$ cat src/rtl/ula_ctrl.sv
// ula_ctrl: multi-cycle MIPS decoder/sequencer driving the ula ALU; J/JAL/JR decode only with ULA_CTRL_JUMP_EN.
// Retires 2..4+w cycles after accept; instr_ready only in IDLE; MEM stalls on mem_ready, abandoned after MEM_TIMEOUT.
module ula_ctrl #(
    parameter logic [3:0] MEM_TIMEOUT = 4'd15
) (
    input  logic        clock,
    input  logic        reset,
    input  logic [31:0] instr,
    input  logic        instr_valid,
    output logic        instr_ready,
    output logic [4:0]  alu_op,
    input  logic        alu_zero,
    output logic        src_imm,
    output logic        reg_dst,
    output logic        reg_write,
    output logic        mem_read,
    output logic        mem_write,
    input  logic        mem_ready,
    output logic [1:0]  pc_sel,
    output logic        done,
    output logic        illegal
);
    typedef enum logic [2:0] {S_IDLE, S_DECODE, S_EXEC, S_MEM, S_WB} state_t;
    typedef enum logic [2:0] {K_ALU, K_BR, K_J, K_JAL, K_JR, K_LW, K_SW, K_ILL} kind_t;
    typedef struct packed {
        logic [4:0] op;
        logic       src_imm;
        logic       reg_dst;
        kind_t      kind;
    } dec_t;

    localparam dec_t DEC_RST = '{op: 5'b01111, src_imm: 1'b0, reg_dst: 1'b0, kind: K_ILL};

    state_t     state, state_nxt;
    dec_t       dec_c, dec_r;
    logic [3:0] wait_cnt;
    logic [5:0] opcode, funct;
    logic       mem_timeout;
    logic       unused_bits;

    assign opcode = instr[31:26];
    assign funct  = instr[5:0];
    // Only opcode and funct steer control; the register/immediate fields belong to the datapath.
    assign unused_bits = ^instr[25:6];

    always_comb begin
        dec_c = DEC_RST;
        if (opcode == 6'h00) begin
            dec_c.kind = K_ALU;
            case (funct)
                6'h24: dec_c.op = 5'b00000;
                6'h25: dec_c.op = 5'b00001;
                6'h20: dec_c.op = 5'b00010;
                6'h26: dec_c.op = 5'b00011;
                6'h27: dec_c.op = 5'b00100;
                6'h2A: dec_c.op = 5'b00101;
                6'h22: dec_c.op = 5'b00110;
                6'h2B: dec_c.op = 5'b00111;
                6'h00: begin dec_c.op = 5'b01000; dec_c.src_imm = 1'b1; end
                6'h02: begin dec_c.op = 5'b01001; dec_c.src_imm = 1'b1; end
                6'h03: begin dec_c.op = 5'b01010; dec_c.src_imm = 1'b1; end
                6'h04: dec_c.op = 5'b01011;
                6'h06: dec_c.op = 5'b01100;
                6'h07: dec_c.op = 5'b01101;
`ifdef ULA_CTRL_JUMP_EN
                6'h08: begin dec_c.op = 5'b01110; dec_c.kind = K_JR; end
`endif
                default: dec_c.kind = K_ILL;
            endcase
            dec_c.reg_dst = (dec_c.kind != K_ILL);
        end else begin
            dec_c.src_imm = 1'b1;
            dec_c.kind    = K_ALU;
            case (opcode)
                6'h08: dec_c.op = 5'b10000;
                6'h0C: dec_c.op = 5'b10001;
                6'h0D: dec_c.op = 5'b10010;
                6'h0E: dec_c.op = 5'b10011;
                6'h04: begin dec_c.op = 5'b10100; dec_c.src_imm = 1'b0; dec_c.kind = K_BR; end
                6'h05: begin dec_c.op = 5'b10101; dec_c.src_imm = 1'b0; dec_c.kind = K_BR; end
                6'h0A: dec_c.op = 5'b10111;
                6'h0B: dec_c.op = 5'b11000;
                6'h0F: dec_c.op = 5'b11001;
                6'h23: begin dec_c.op = 5'b11010; dec_c.kind = K_LW; end
                6'h2B: begin dec_c.op = 5'b11011; dec_c.kind = K_SW; end
`ifdef ULA_CTRL_JUMP_EN
                6'h02: begin dec_c.op = 5'b01111; dec_c.src_imm = 1'b0; dec_c.kind = K_J; end
                6'h03: begin dec_c.op = 5'b01111; dec_c.src_imm = 1'b0; dec_c.kind = K_JAL; end
`endif
                default: begin dec_c.src_imm = 1'b0; dec_c.kind = K_ILL; end
            endcase
        end
    end

    always_ff @(posedge clock) begin
        if (reset) state <= S_IDLE;
        else       state <= state_nxt;
    end

    always_ff @(posedge clock) begin
        if (reset)                                 dec_r <= DEC_RST;
        else if (state == S_IDLE && instr_valid)   dec_r <= dec_c;
    end

    always_ff @(posedge clock) begin
        if (reset || state != S_MEM || state_nxt != S_MEM) wait_cnt <= 4'd0;
        else                                               wait_cnt <= wait_cnt + 4'd1;
    end

    assign mem_timeout = (state == S_MEM) && !mem_ready && (wait_cnt == MEM_TIMEOUT);

    always_comb begin
        state_nxt = state;
        case (state)
            S_IDLE:   if (instr_valid) state_nxt = S_DECODE;
            S_DECODE: state_nxt = (dec_r.kind == K_ILL) ? S_IDLE : S_EXEC;
            S_EXEC: begin
                case (dec_r.kind)
                    K_LW, K_SW:     state_nxt = S_MEM;
                    K_BR, K_J, K_JR: state_nxt = S_IDLE;
                    default:        state_nxt = S_WB;
                endcase
            end
            S_MEM: begin
                if (mem_ready)        state_nxt = (dec_r.kind == K_LW) ? S_WB : S_IDLE;
                else if (mem_timeout) state_nxt = S_IDLE;
            end
            S_WB:     state_nxt = S_IDLE;
            default:  state_nxt = S_IDLE;
        endcase
    end

    always_comb begin
        reg_write = 1'b0;
        mem_read  = 1'b0;
        mem_write = 1'b0;
        pc_sel    = 2'd0;
        done      = 1'b0;
        illegal   = 1'b0;
        case (state)
            S_DECODE: illegal = (dec_r.kind == K_ILL);
            S_EXEC: begin
                case (dec_r.kind)
                    K_BR: begin done = 1'b1; pc_sel = alu_zero ? 2'd0 : 2'd1; end
`ifdef ULA_CTRL_JUMP_EN
                    K_J:  begin done = 1'b1; pc_sel = 2'd2; end
                    K_JR: begin done = 1'b1; pc_sel = 2'd3; end
`endif
                    default: ;
                endcase
            end
            S_MEM: begin
                mem_read  = (dec_r.kind == K_LW) && !mem_timeout;
                mem_write = (dec_r.kind == K_SW) && !mem_timeout;
                done      = (dec_r.kind == K_SW) && mem_ready;
                illegal   = mem_timeout;
            end
            S_WB: begin
                reg_write = 1'b1;
                done      = 1'b1;
`ifdef ULA_CTRL_JUMP_EN
                if (dec_r.kind == K_JAL) pc_sel = 2'd2;
`endif
            end
            default: ;
        endcase
    end

    assign instr_ready = (state == S_IDLE);
    assign alu_op      = dec_r.op;
    assign src_imm     = dec_r.src_imm;
    assign reg_dst     = dec_r.reg_dst;
endmodule
$ cat config.mk
export PLATFORM = asap7
export DESIGN_NAME = ula_ctrl
export DESIGN_NICKNAME = d
export VERILOG_FILES = /design/src/rtl/ula_ctrl.sv
export SDC_FILE = /design/constraint.sdc
export NUM_CORES = 1
export LEC_CHECK = 0
export ABC_AREA = 1
export ABC_CLOCK_PERIOD_IN_PS = 240
export BUFFER_PORTS_ARGS = -buffer_cell BUFx2_ASAP7_75t_R
export CAP_MARGIN = 20
export CORE_MARGIN = 1
export CORE_UTILIZATION = 53
export CORNER = TC
export CTS_CLUSTER_DIAMETER = 10
export DETAILED_ROUTE_END_ITERATION = 6
export MAX_ROUTING_LAYER = M5
export PLACE_DENSITY = 0.82
export REMOVE_ABC_BUFFERS = 1
export SLEW_MARGIN = 20
export SYNTH_ARGS = -nofsm -noshare
export SYNTH_HDL_FRONTEND = slang
export SYNTH_SLANG_ARGS = --single-unit
$ cat constraint.sdc
# times in ps, capacitances in fF
create_clock -name clock -period 240 [get_ports clock]
set_input_delay 12 -clock clock [delete_from_list [all_inputs] [get_ports clock]]
set_output_delay 12 -clock clock [all_outputs]
set_load 3 [all_outputs]
-- Word level (Yosys, flattened, before mapping)
Index checks and enable logic that the tools add are counted.
- input port bits: 37
- register bits: 17
- word-level logic and storage cells: 91
- add/sub/neg operators: 1
- muxes and demuxes: 26
- reduce and logical (&&, ||, !) cells: 20
- eq/ne operators: 38
- operators with widths (operator ; number):
    6-bit equality test, second input constant ; 10
    4-bit one-hot mux with 14 select lines ; 1
    5-bit one-hot mux with 11 select lines ; 1
    6-bit by 4-bit equality test with 1-bit output, second input constant ; 7
    6-bit by 3-bit equality test with 1-bit output, second input constant ; 5
    3-bit one-hot mux with 4 select lines ; 2
    3-bit 2-to-1 mux ; 7
    3-bit equality test, second input constant ; 5
    14-bit OR reduction ; 1
    6-bit by 2-bit equality test with 1-bit output, second input constant ; 2
    6-bit logical NOT ; 2
    1-bit 2-to-1 mux ; 10
    3-bit by 2-bit equality test with 1-bit output, second input constant ; 3
    9-bit OR reduction ; 1
    7-bit OR reduction ; 1
    3-bit by 1-bit equality test with 1-bit output, second input constant ; 2
    1-bit logical AND ; 6
    6-bit 2-to-1 mux ; 1
    3-bit by 2-bit inequality test with 1-bit output, second input constant ; 2
    3-bit one-hot mux with 2 select lines ; 1
    3-bit OR reduction ; 2
    4-bit by 1-bit adder with 4-bit output, second input constant ; 1
    4-bit equality test, second input constant ; 1
    2-bit OR reduction ; 2
    other kinds (7) ; 9

-- Depth between registers and ports, before layout
Gate-level depths: netlist of run 1.
- word-level depth: 8
- gate-level depth with buffers: 9
- mapped depth without buffers: 9

-- Worst setup path before layout of run 1
OpenSTA, ideal clock, no wires.
- path type: register to register
- start: register wait_cnt[0]
- end: register wait_cnt[1]
- data arrival time: 204.9 ps
- setup time: 20.3 ps
- required time: 219.7 ps
- stages on the path, launching flop included: 7
- slack: 14.9 ps
- cell sequence: DFFHQNx1 NOR2x1 AND2x2 NAND2x1 AND3x1 AND2x2 AND3x1
- cells in the longest elaborated chain, start to end: 7
- elaborated cells on any way between the ends: 8
- those cells by class: 1 x add/sub; 2 x eq/ne; 3 x mux; 2 x reduce/logical
- RTL lines (item ; RTL line ; text):
    start, declared ; 36 ; logic [3:0] wait_cnt;
    start signal, assigned ; 107 ; else wait_cnt <= wait_cnt + 4'd1;
    4-bit equality test ; 110 ; assign mem_timeout = (state == S_MEM) && !mem_ready && (wait_cnt == MEM_TIMEOUT);
    1-bit logical AND ; 110 ;
    3-bit 2-to-1 mux ; 126 ; else if (mem_timeout) state_nxt = S_IDLE;
    3-bit 2-to-1 mux ; 125 ; if (mem_ready) state_nxt = (dec_r.kind == K_LW) ? S_WB : S_IDLE;
    3-bit one-hot mux with 4 select lines ; 114 ; case (state)
    3-bit by 2-bit inequality test with 1-bit output ; 106 ; if (reset || state != S_MEM || state_nxt != S_MEM) wait_cnt <= 4'd0;
    1-bit logical OR ; 106 ;
Parallel ways exist; a longest one is shown, timed or not.
A chain may end at the register's enable or synchronous reset.

-- Worst setup path in the final report of run 1
- start: register state[1]
- end: output port done
- cells in the longest elaborated chain, start to end: 2
- elaborated cells on any way between the ends: 4
- those cells by class: 3 x eq/ne; 1 x mux
- RTL lines (item ; RTL line ; text):
    start, declared ; 34 ; state_t state, state_nxt;
    start signal, assigned ; 97 ; else state <= state_nxt;
    3-bit equality test or 3-bit by 2-bit equality test with 1-bit output (tied branches) ; 140 ; case (state)
    1-bit one-hot mux with 3 select lines (*) ; 140 ;
    end, declared ; 20 ; output logic done,
Mark *: on every way between the ends. The rest lies on a longest branch, timed or not.

==> metrics.md, run 1 <==
| Metric | Value |
|---|---|
| Area delta synth->final | 17.75% |
| DIE WIDTH | 8.504 µm |
| Max Slew Vio Count | 0 |
| Top-count cell post-synth | INVx1 |
| Post-synth top flop | DFFHQNx1 |
| Critical path capture point type | primary output |
| Data arrival, critical path | 227 ps |
| WL/cell | 1.260 µm |
| Seq/Total Area, Yosys | 22.11% |
| Global-route wire length before repair | 650 µm |
| Clock skew | 3.777 ps |
| Root Driver | BUFx2 |
| Type of the most critical hold path | in2reg |
| Clock buffer count from CTS | 3 |
| Crit path time final | 238.8 ps |
| Critical Path RT | 228 ps |
| Vias in the first global route | 1677 |
| TritonCTS clock tree | done |
| Hold_ws | 6.223 ps |
| VDD IR max | 2870 µV |
| Ant diodes | 0 |
| Final hold violations | 0 |
| Die height | 8.504 µm |
| Total Power | 212.4 µW |
| Status | complete, no violations |
| Drt first pass iters | 2 |
| Yosys Warn Count | 1 |
| Pin count of the biggest net entering global routing | 14 |
| Grt total ovfl | 0 |
| Crit start category | flop |
| CTS Sinks | 17 |
| Post-Synthesis Cells | 205 |
| Die area | 72.32 µm² |
| Synthesized cell area | 22.42 µm² |
| Vias/cell | 5.716 |
| Synth cell types | 27 |
| Core area | 39.91 µm² |
| Hpwl dp | 303.5 µm |
| Post-synthesis register bit count | 17 |
| Synth area leaders | DFFHQNx1, NOR2x1, AND3x1 |
| Post-route insts no fill | 285 |
| Routed Antenna Nets | 0 |
| GRT Util Overall | 8.915% |
| Commonest cells post-synth | INVx1, NOR2x1, AND3x1 |
| Maxcap violations | 0 |
| # port buffers | 30 |
| Setup violations, final | 0 |
| Clock Latency Late Sink | 44 ps |
| Synth area leader | DFFHQNx1 |
| Relative slew slack | 74.24% |
| Fin crit share | 99.48% |
| FFs w/ async S/R, synth | 0% |
| RSZ-0062 raised after global routing | yes |
| FILL cells | 241 |
| Inst Count DP | 274 |
| Ratio of cells with drive above 1 in the final layout | 33.47% |
| Nets | 277 |
| Post-synth top area share | 22.11% |
| Final Wtd Congestion | 0.5781 |
| Initial Utilization | 56.19% |
| # IOs | 52 |
| Worst-path fanout max | 6 |
| Worst-Margin Slew | 82.44 ps |
| Clock buffer depth | 2 |
| Fmax | 4188 MHz |
| Crit Path Category | reg2out |
| Rows | 23 |
| 1st-iter DRT viols | 15 |
| Clk slew on worst S/H paths | 29 ps |
| Routed wire length | 359 µm |
| Via count | 1629 |
| Power density cells | 8043 mW/mm² |
| Post-synthesis area per instance | 0.1094 µm² |
| Leakage dissipation | 0.02318 µW |
| H-tree levels | 1 |
| DR DRC count | 0 |
metrics by stage:
stage	util (%)	setup TNS [ps]	cell area, µm²	setup WS (ps)
after detailed placement	63.24	0	25.24	18.65
after global placement	63.24	0	25.24	18.09
after CTS	65.95	0	26.32	0.3463
after global routing	66.17	-14.94	26.40	-6.545
after floorplan	-	-17.30	21.36	-9.952
final	66.17	0	26.40	1.245
layer usage:
layer	track usage, %	routed length, µm
M7	-	0
M6	-	0
M5	1.625	8
M4	1.668	23
M3	14.96	180
M2	14.62	146
layout by cell type, fill, tap and decap left out, drive strengths merged, types with 9 or more instances in the layout:
cell / n
AND2: 10
AND3: 20
BUF: 45
DFFHQN: 17
INV: 39
NAND2: 19
NAND3: 9
NOR2: 29
OA21: 10
OAI21: 15
state kept, by name, indices dropped and copies added, names as in the netlist:
signal and flops:
state 3, alu_op 5, src_imm 1, wait_cnt 4
dec_r 3, reg_dst 1
worst max-delay path: stages (launching register included):
cell      delay, ps
DFFHQNx1         59
INVx1            21
AND3x2           39
AND3x1           27
OR3x1            16
BUFx3            20
report_power, final:
| group | total [µW] | internal, µW | switching (µW) |
|---|---|---|---|
| combinational | 75.8 | 31.3 | 44.6 |
| clock | 42.1 | 17.0 | 25.1 |
| sequential | 94.4 | 91.0 | 3.46 |
layout make-up:
class	count	area, µm²	share of cell area (%)
timing repair buffer	41	3.208	12.15
tap	46	1.341	5.080
inverter	39	1.764	6.681
clock buffer	4	0.2916	1.104
sequential	17	4.957	18.77
multi-input combinational	137	14.80	56.05
tie	1	0.04374	0.1657
path summary, 6_finish.rpt:
| check | start | to | slack, ps | depth (start not counted) |
|---|---|---|---|---|
| max | state[1] | done | 1 | 5 |
| min | instr[28] | dec_r[0] | 6 | 4 |
| max reg2reg | state[1] | reg_dst | 14 | 6 |
| min reg2reg | src_imm | src_imm | 63 | 1 |
kinds of logic (layout without fill, tap and decap cells):
kind of cell / after synthesis / after routing / synth area share (%)
AND/OR/NAND/NOR: 94 / 94 / 43.30
buffers and inverters: 50 / 84 / 12.55
AO/OA/AOI/OAI: 43 / 43 / 21.85
flip-flops: 17 / 17 / 22.11
other: 1 / 1 / 0.1951
repair_timing:
| action | 4_1_cts | 5_1_grt |
|---|---|---|
| resized for setup | 5 | 3 |
| gates cloned | 0 | 0 |
| pin swaps | 4 | 2 |
| endpoints found under the setup margin | 5 | 4 |
| hold buffers | 3 | 0 |
| hold endpoints to repair | 4 | 0 |
| setup buffers | 6 | 0 |
Note: power is estimated with default switching activity, not from simulation.
==> inputs of run 2 (changes only) <==
--- a/config.mk
+++ b/config.mk
@@ -9,13 +9,15 @@
 export ABC_CLOCK_PERIOD_IN_PS = 240
 export BUFFER_PORTS_ARGS = -buffer_cell BUFx2_ASAP7_75t_R
 export CAP_MARGIN = 20
+export CELL_PAD_IN_SITES_DETAIL_PLACEMENT = 0
+export CELL_PAD_IN_SITES_GLOBAL_PLACEMENT = 1
 export CORE_MARGIN = 1
-export CORE_UTILIZATION = 53
+export CORE_UTILIZATION = 39
 export CORNER = TC
 export CTS_CLUSTER_DIAMETER = 10
 export DETAILED_ROUTE_END_ITERATION = 6
 export MAX_ROUTING_LAYER = M5
-export PLACE_DENSITY = 0.82
+export PLACE_DENSITY = 0.81
 export REMOVE_ABC_BUFFERS = 1
 export SLEW_MARGIN = 20
 export SYNTH_ARGS = -nofsm -noshare
==> metrics.md, run 2 (same netlist as run 1, synthesis figures left out) <==
| Metric | Value |
|---|---|
| Status | complete, no violations (unchanged) |
| CP dominant cell by count | BUFx3 |
| Hpwl dp | 305.8 µm (was 303.5 µm) |
| Ant diodes | 0 (unchanged) |
| R2r endpoint | dec_r[0] (was reg_dst) |
| Final Wtd Congestion | 0.5484 (was 0.5781) |
| M3 Routed Length | 170 µm (was 180 µm) |
| Crit path time final | 239.2 ps (was 238.8 ps) |
| Clock Latency Late Sink | 45 ps (was 44 ps) |
| Power density cells | 8445 mW/mm² (was 8043 mW/mm²) |
| Rows | 27 (was 23) |
| TritonCTS clock tree | done (unchanged) |
| Slowest-stage cell, CP | DFFHQNx1 (unchanged) |
| Area of the multi-input gates | 14.80 µm² (unchanged) |
| Via count | 1606 (was 1629) |
| Most frequent cells in the layout | INVx1, BUFx2, NOR2x1 (unchanged) |
| CP cell instances | BUFx3, AND3x4, AND3x1, OR3x1, BUFx3 (was INVx1, AND3x2, AND3x1, OR3x1, BUFx3) |
| Worst Setup EP | done (unchanged) |
| WL/cell | 1.241 µm (was 1.260 µm) |
| Pin count of the biggest net entering global routing | 13 (was 14) |
| Ratio of cells with drive above 1 in the final layout | 34.44% (was 33.47%) |
| Most common cell after layout, fill and taps aside | INVx1 (unchanged) |
| Die area | 91.81 µm² (was 72.32 µm²) |
| Initial Utilization | 40.98% (was 56.19%) |
| Relative slew slack | 74.78% (was 74.24%) |
| Nets | 279 (was 277) |
| Fmax | 4181 MHz (was 4188 MHz) |
| Crit path depth | 5 (unchanged) |
| Maxcap violations | 0 (unchanged) |
| Worst-path fanout max | 3 (was 6) |
| Vias/cell | 5.444 (was 5.716) |
| M4 Wirelength | 23 µm (unchanged) |
| CP max stage delay | 62 ps (was 59 ps) |
| Drt first pass iters | 3 (was 2) |
| Type of the most critical hold path | in2reg (unchanged) |
| FILL cells | 313 (was 241) |
| Area after DPL | 25.38 µm² (was 25.24 µm²) |
| DR DRC count | 0 (unchanged) |
| Total Power | 227.7 µW (was 212.4 µW) |
| Area delta synth->final | 20.22% (was 17.75%) |
| CP Launch Point | state[0] (was state[1]) |
| Core area | 54.72 µm² (was 39.91 µm²) |
| Critical Path RT | 228 ps (about the same) |
| Clock buffer count from CTS | 3 (unchanged) |
| RSZ-0062 raised after global routing | yes (unchanged) |
| Routed Antenna Nets | 0 (unchanged) |
| Data arrival, critical path | 227 ps (about the same) |
| Setup violations, final | 0 (unchanged) |
| 1st-iter DRT viols | 9 (was 15) |
| Flop pwr share | 41.7% (was 44.5%) |
| Internal power | 152.7 µW (was 139.2 µW) |
| Fin area | 26.96 µm² (was 26.40 µm²) |
| Final hold violations | 0 (unchanged) |
| Vias in the first global route | 1545 (was 1677) |
| Leakage dissipation | 0.02385 µW (was 0.02318 µW) |
| Switching pwr | 74.96 µW (was 73.11 µW) |
| Buf/Inv on CP | 2 (unchanged) |
| M2 Routed Length | 159 µm (was 146 µm) |
| Reg2reg path depth | 6 (unchanged) |
| # IOs | 52 (unchanged) |
| Die height | 9.582 µm (was 8.504 µm) |
| H-tree levels | 1 (unchanged) |
| Flop2flop setup slack | 15 ps (was 14 ps) |
| Routed wire length | 366 µm (was 359 µm) |
| Crit start category | flop (unchanged) |
| Worst-Margin Slew | 80.70 ps (was 82.44 ps) |
| Clock skew | 3.568 ps (was 3.777 ps) |
| Fin crit share | 99.67% (was 99.48%) |
| Grt total ovfl | 0 (unchanged) |
| Register Area | 4.957 µm² (unchanged) |
| VDD IR max | 1744 µV (was 2870 µV) |
| Sw Share | 32.93% (was 34.42%) |
| Clock buffer depth | 2 (unchanged) |
| DIE WIDTH | 9.582 µm (was 8.504 µm) |
| # port buffers | 30 (unchanged) |
| Clk slew on worst S/H paths | 31 ps (was 29 ps) |
| CP top delay family | simple AND/OR/NAND/NOR gates (unchanged) |
| GRT Util Overall | 6.777% (was 8.915%) |
| Critical path capture point type | primary output (unchanged) |
| FF-to-FF Start | state[1] (unchanged) |
| Clock Power Share | 25.0% (was 19.8%) |
| Finished Core Util | 49.27% (was 66.17%) |
| Global-route wire length before repair | 628 µm (was 650 µm) |
| Max Slew Vio Count | 0 (unchanged) |
| Comb power frac | 33.3% (was 35.7%) |
| Root Driver | BUFx2 (unchanged) |
| Crit Path Category | reg2out (unchanged) |
| CTS Sinks | 17 (unchanged) |
| Largest register FFs | 5 (unchanged) |
-- run 2: tightest hold or removal path, stage by stage --
cell	delay, ps
BUFx2	13
BUFx2	19
AO21x1	16
AOI21x1	8
-- run 2: timing repair --
item / 4_1_cts / 5_1_grt
gates resized for setup: 6 / 3
setup buffers: 7 / 1
pin swaps: 4 / 3
hold endpoints to repair: 4 / 0
hold buffers: 3 / 0
endpoints found under the setup margin: 5 / 4
-- run 2: power by group through the flow --
stage	Combinational, µW	Clock, µW	Sequential (µW)
global placement	71.4	0	98.9
detailed placement	71.7	0	98.9
finish	75.9	57.0	94.8
CTS	76.2	57.7	94.7
global route	80.0	59.4	95.1
floorplan	52.3	0	98.3
-- run 2: area by class of cell --
class	instances	share of cell area, %
clock buffers	4	1.568
inverters	39	6.598
multi-input cells	137	54.89
flip-flops and latches	17	18.39
well taps	54	5.841
tie cells	1	0.1622
repair buffers	43	12.55
-- run 2: worst min path at each step --
stage | start | to | cells past startpoint
3_3_place_gp | reset | state[0] | 2
6_report | reset | alu_op[4] | 4
3_5_place_dp | reset | state[1] | 2
5_1_grt | reset | alu_op[4] | 4
4_1_cts | reset | alu_op[4] | 4
2_1_floorplan | reset | state[0] | 1
-- run 2: per-layer routing --
layer / share of wire [%] / vias to the layer above / global-route usage, %
M1: - / 724 / -
M2: 43 / 819 / 11.59
M3: 46 / 50 / 10.71
M4: 6.3 / 13 / 0.8668
M5: 3.3 / 0 / 2.001
M6: 0 / 0 / -
M7: 0 / - / -
-- run 2: through the flow --
stage / instances / setup WS, ps / TNS [ps] / hold slack [ps]
2_1_floorplan: 194 / -9.952 / -17.30 / 6.709
3_3_place_gp: 281 / 9.851 / 0 / 33.07
3_5_place_dp: 281 / 10.82 / 0 / 32.88
4_1_cts: 294 / -1.410 / -1.410 / 3.785
5_1_grt: 295 / -5.616 / -14.77 / 4.523
6_report: 295 / 0.7991 / 0 / 4.753
==> inputs of run 3 (changes only) <==
--- a/config.mk
+++ b/config.mk
@@ -6,7 +6,7 @@
 export NUM_CORES = 1
 export LEC_CHECK = 0
 export ABC_AREA = 1
-export ABC_CLOCK_PERIOD_IN_PS = 240
+export ABC_CLOCK_PERIOD_IN_PS = 250
 export BUFFER_PORTS_ARGS = -buffer_cell BUFx2_ASAP7_75t_R
 export CAP_MARGIN = 20
 export CELL_PAD_IN_SITES_DETAIL_PLACEMENT = 0
==> constraint.sdc (replaced) <==
# times in ps, capacitances in fF
create_clock -name clock -period 250 [get_ports clock]
set_input_delay 0 -clock clock [delete_from_list [all_inputs] [get_ports clock]]
set_output_delay 0 -clock clock [all_outputs]
set_load 3 [all_outputs]
==> metrics.md, run 3 (same netlist as run 1, synthesis figures left out) <==
| Metric | Value |
|---|---|
| CP cell instances | INVx1, AND3x1, BUFx3, AND3x1, OR3x1, BUFx3 (was BUFx3, AND3x4, AND3x1, OR3x1, BUFx3) |
| CTS Sinks | 17 (unchanged) |
| DIE WIDTH | 9.582 µm (unchanged) |
| Maxcap violations | 0 (unchanged) |
| Die area | 91.81 µm² (unchanged) |
| RSZ-0062 raised after global routing | yes (unchanged) |
| Global-route wire length before repair | 618 µm (was 628 µm) |
| Crit Path Category | reg2out (unchanged) |
| Type of the most critical hold path | in2reg (unchanged) |
| Slowest-stage cell, CP | DFFHQNx1 (unchanged) |
| Flop2flop setup slack | 13 ps (was 15 ps) |
| FILL cells | 306 (was 313) |
| Setup violations, final | 0 (unchanged) |
| Worst Hold Depth | 4 (unchanged) |
| Finished Core Util | 48.31% (was 49.27%) |
| Data arrival, critical path | 244 ps (was 227 ps) |
| Clock buffer depth | 2 (unchanged) |
| CP max stage delay | 68 ps (was 62 ps) |
| # port buffers | 30 (unchanged) |
| FF-to-FF Start | state[1] (unchanged) |
| Crit path time final | 243.9 ps |
| Most frequent cells in the layout | BUFx2, INVx1, NOR2x1 (was INVx1, BUFx2, NOR2x1) |
| Final Wtd Congestion | 0.5457 (was 0.5484) |
| Crit start category | flop (unchanged) |
| Root Driver | BUFx2 (unchanged) |
| Most common cell after layout, fill and taps aside | BUFx2 (was INVx1) |
| Vias in the first global route | 1551 (was 1545) |
| Clock Latency Late Sink | 45 ps (about the same) |
| CP top delay family | simple AND/OR/NAND/NOR gates (unchanged) |
| Power density cells | 8187 mW/mm² (was 8445 mW/mm²) |
| TritonCTS clock tree | done (unchanged) |
| Worst Hold End | dec_r[0] (was alu_op[4]) |
| Core area | 54.72 µm² (unchanged) |
| Die height | 9.582 µm (unchanged) |
| Buf/Inv on CP | 3 (was 2) |
| Area delta synth->final | 17.88% (was 20.22%) |
| Worst-Margin Slew | 78.31 ps (was 80.70 ps) |
| Routed Antenna Nets | 0 (unchanged) |
| Hold_ws | 3.302 ps (was 4.753 ps) |
| Status | complete, no violations (unchanged) |
| Via count | 1600 (was 1606) |
| Ratio of cells with drive above 1 in the final layout | 31.80% (was 34.44%) |
| Hold Startpoint | instr[29] (was reset) |
| Post-route insts no fill | 293 (was 295) |
| Reg2reg path depth | 6 (unchanged) |
| 1st-iter DRT viols | 4 (was 9) |
| R2r endpoint | alu_op[2] (was dec_r[0]) |
| Critical path capture point type | primary output (unchanged) |
| Initial Utilization | 40.98% (unchanged) |
| Largest register FFs | 5 (unchanged) |
| Inst Count DP | 281 (unchanged) |
| Fmax | 4100 MHz |
| Critical Path RT | 250 ps (was 228 ps) |
| Final hold violations | 0 (unchanged) |
| Rows | 27 (unchanged) |
| Routed wire length | 352 µm (was 366 µm) |
| Fin crit share | 97.57% |
| VDD IR max | 1817 µV (was 1744 µV) |
| WL/cell | 1.201 µm (was 1.241 µm) |
| Grt total ovfl | 0 (unchanged) |
| Hpwl dp | 302.9 µm (was 305.8 µm) |
| Fin area | 26.43 µm² (was 26.96 µm²) |
| DR DRC count | 0 (unchanged) |
| Max Slew Vio Count | 0 (unchanged) |
| Leakage dissipation | 0.02259 µW (was 0.02385 µW) |
| GRT Util Overall | 6.685% (was 6.777%) |
| Nets | 277 (was 279) |
| Clock buffer count from CTS | 3 (unchanged) |
| Area after DPL | 25.38 µm² (unchanged) |
| Drt first pass iters | 3 (unchanged) |
| H-tree levels | 1 (unchanged) |
| # IOs | 52 (unchanged) |
| Total Power | 216.4 µW (was 227.7 µW) |
| Pin count of the biggest net entering global routing | 13 (unchanged) |
| Clock skew | 3.181 ps (was 3.568 ps) |
| Clk slew on worst S/H paths | 30 ps (was 31 ps) |
| Ant diodes | 0 (unchanged) |
| Worst-path fanout max | 5 (was 3) |
| Vias/cell | 5.461 (was 5.444) |
| Relative slew slack | 75.53% (was 74.78%) |
==> run 3: worst max-delay path by stage <==
stage                startpoint          end  slack, ps  cells after the start
detailed placement     state[2]    alu_op[4]         20                      5
floorplan              state[2]    alu_op[4]       0.05                      5
finish                 state[0]         done          6                      6
global placement    wait_cnt[1]  wait_cnt[1]         20                      6
global route           state[0]         done         -4                      6
CTS                    state[1]         done          3                      6
==> run 3: cell type report <==
type	count	area, µm²	share of cell area (%)
multi-input cells	137	14.61	55.27
flip-flops and latches	17	4.957	18.75
repair buffers	41	3.076	11.64
inverters	39	1.750	6.619
well taps	54	1.575	5.957
clock buffers	4	0.4228	1.600
tie cells	1	0.04374	0.1655
==> run 3: worst min-delay path, stage by stage <==
cell and delay, ps:
BUFx2 24, NOR2x1 18, AOI21x1 14, OAI21x1 9
==> run 3: metrics by stage <==
| step | TNS, ps | setup slack, ps |
|---|---|---|
| after floorplan | 0 | 0.04825 |
| after global placement | 0 | 19.99 |
| after detailed placement | 0 | 20.15 |
| after CTS | 0 | 3.235 |
| after global routing | -3.752 | -3.752 |
| final | 0 | 6.078 |
==> run 3: power by group <==
group          leakage (µW)  total, µW  switching, µW  internal [µW]
Combinational        0.0183       70.3           41.4           28.8
Sequential          0.00376       91.5           4.14           87.3
Clock              0.000512       54.7           25.6           29.1
Total                0.0226        216           71.2            145
==> run 3: layer usage <==
| metal | wire length [µm] | global-route usage (%) |
|---|---|---|
| M2 | 157 | 11.76 |
| M5 | 12 | 1.906 |
| M4 | 21 | 0.9124 |
| M3 | 162 | 10.28 |
| M7 | 0 | - |
| M6 | 0 | - |
==> run 3: timing repair <==
| item | CTS | global route |
|---|---|---|
| setup buffers | 0 | 2 |
| hold buffers | 6 | 0 |
| endpoints found under the hold margin | 6 | 0 |
| resized for setup | 0 | 1 |
| setup endpoints to repair | 0 | 2 |
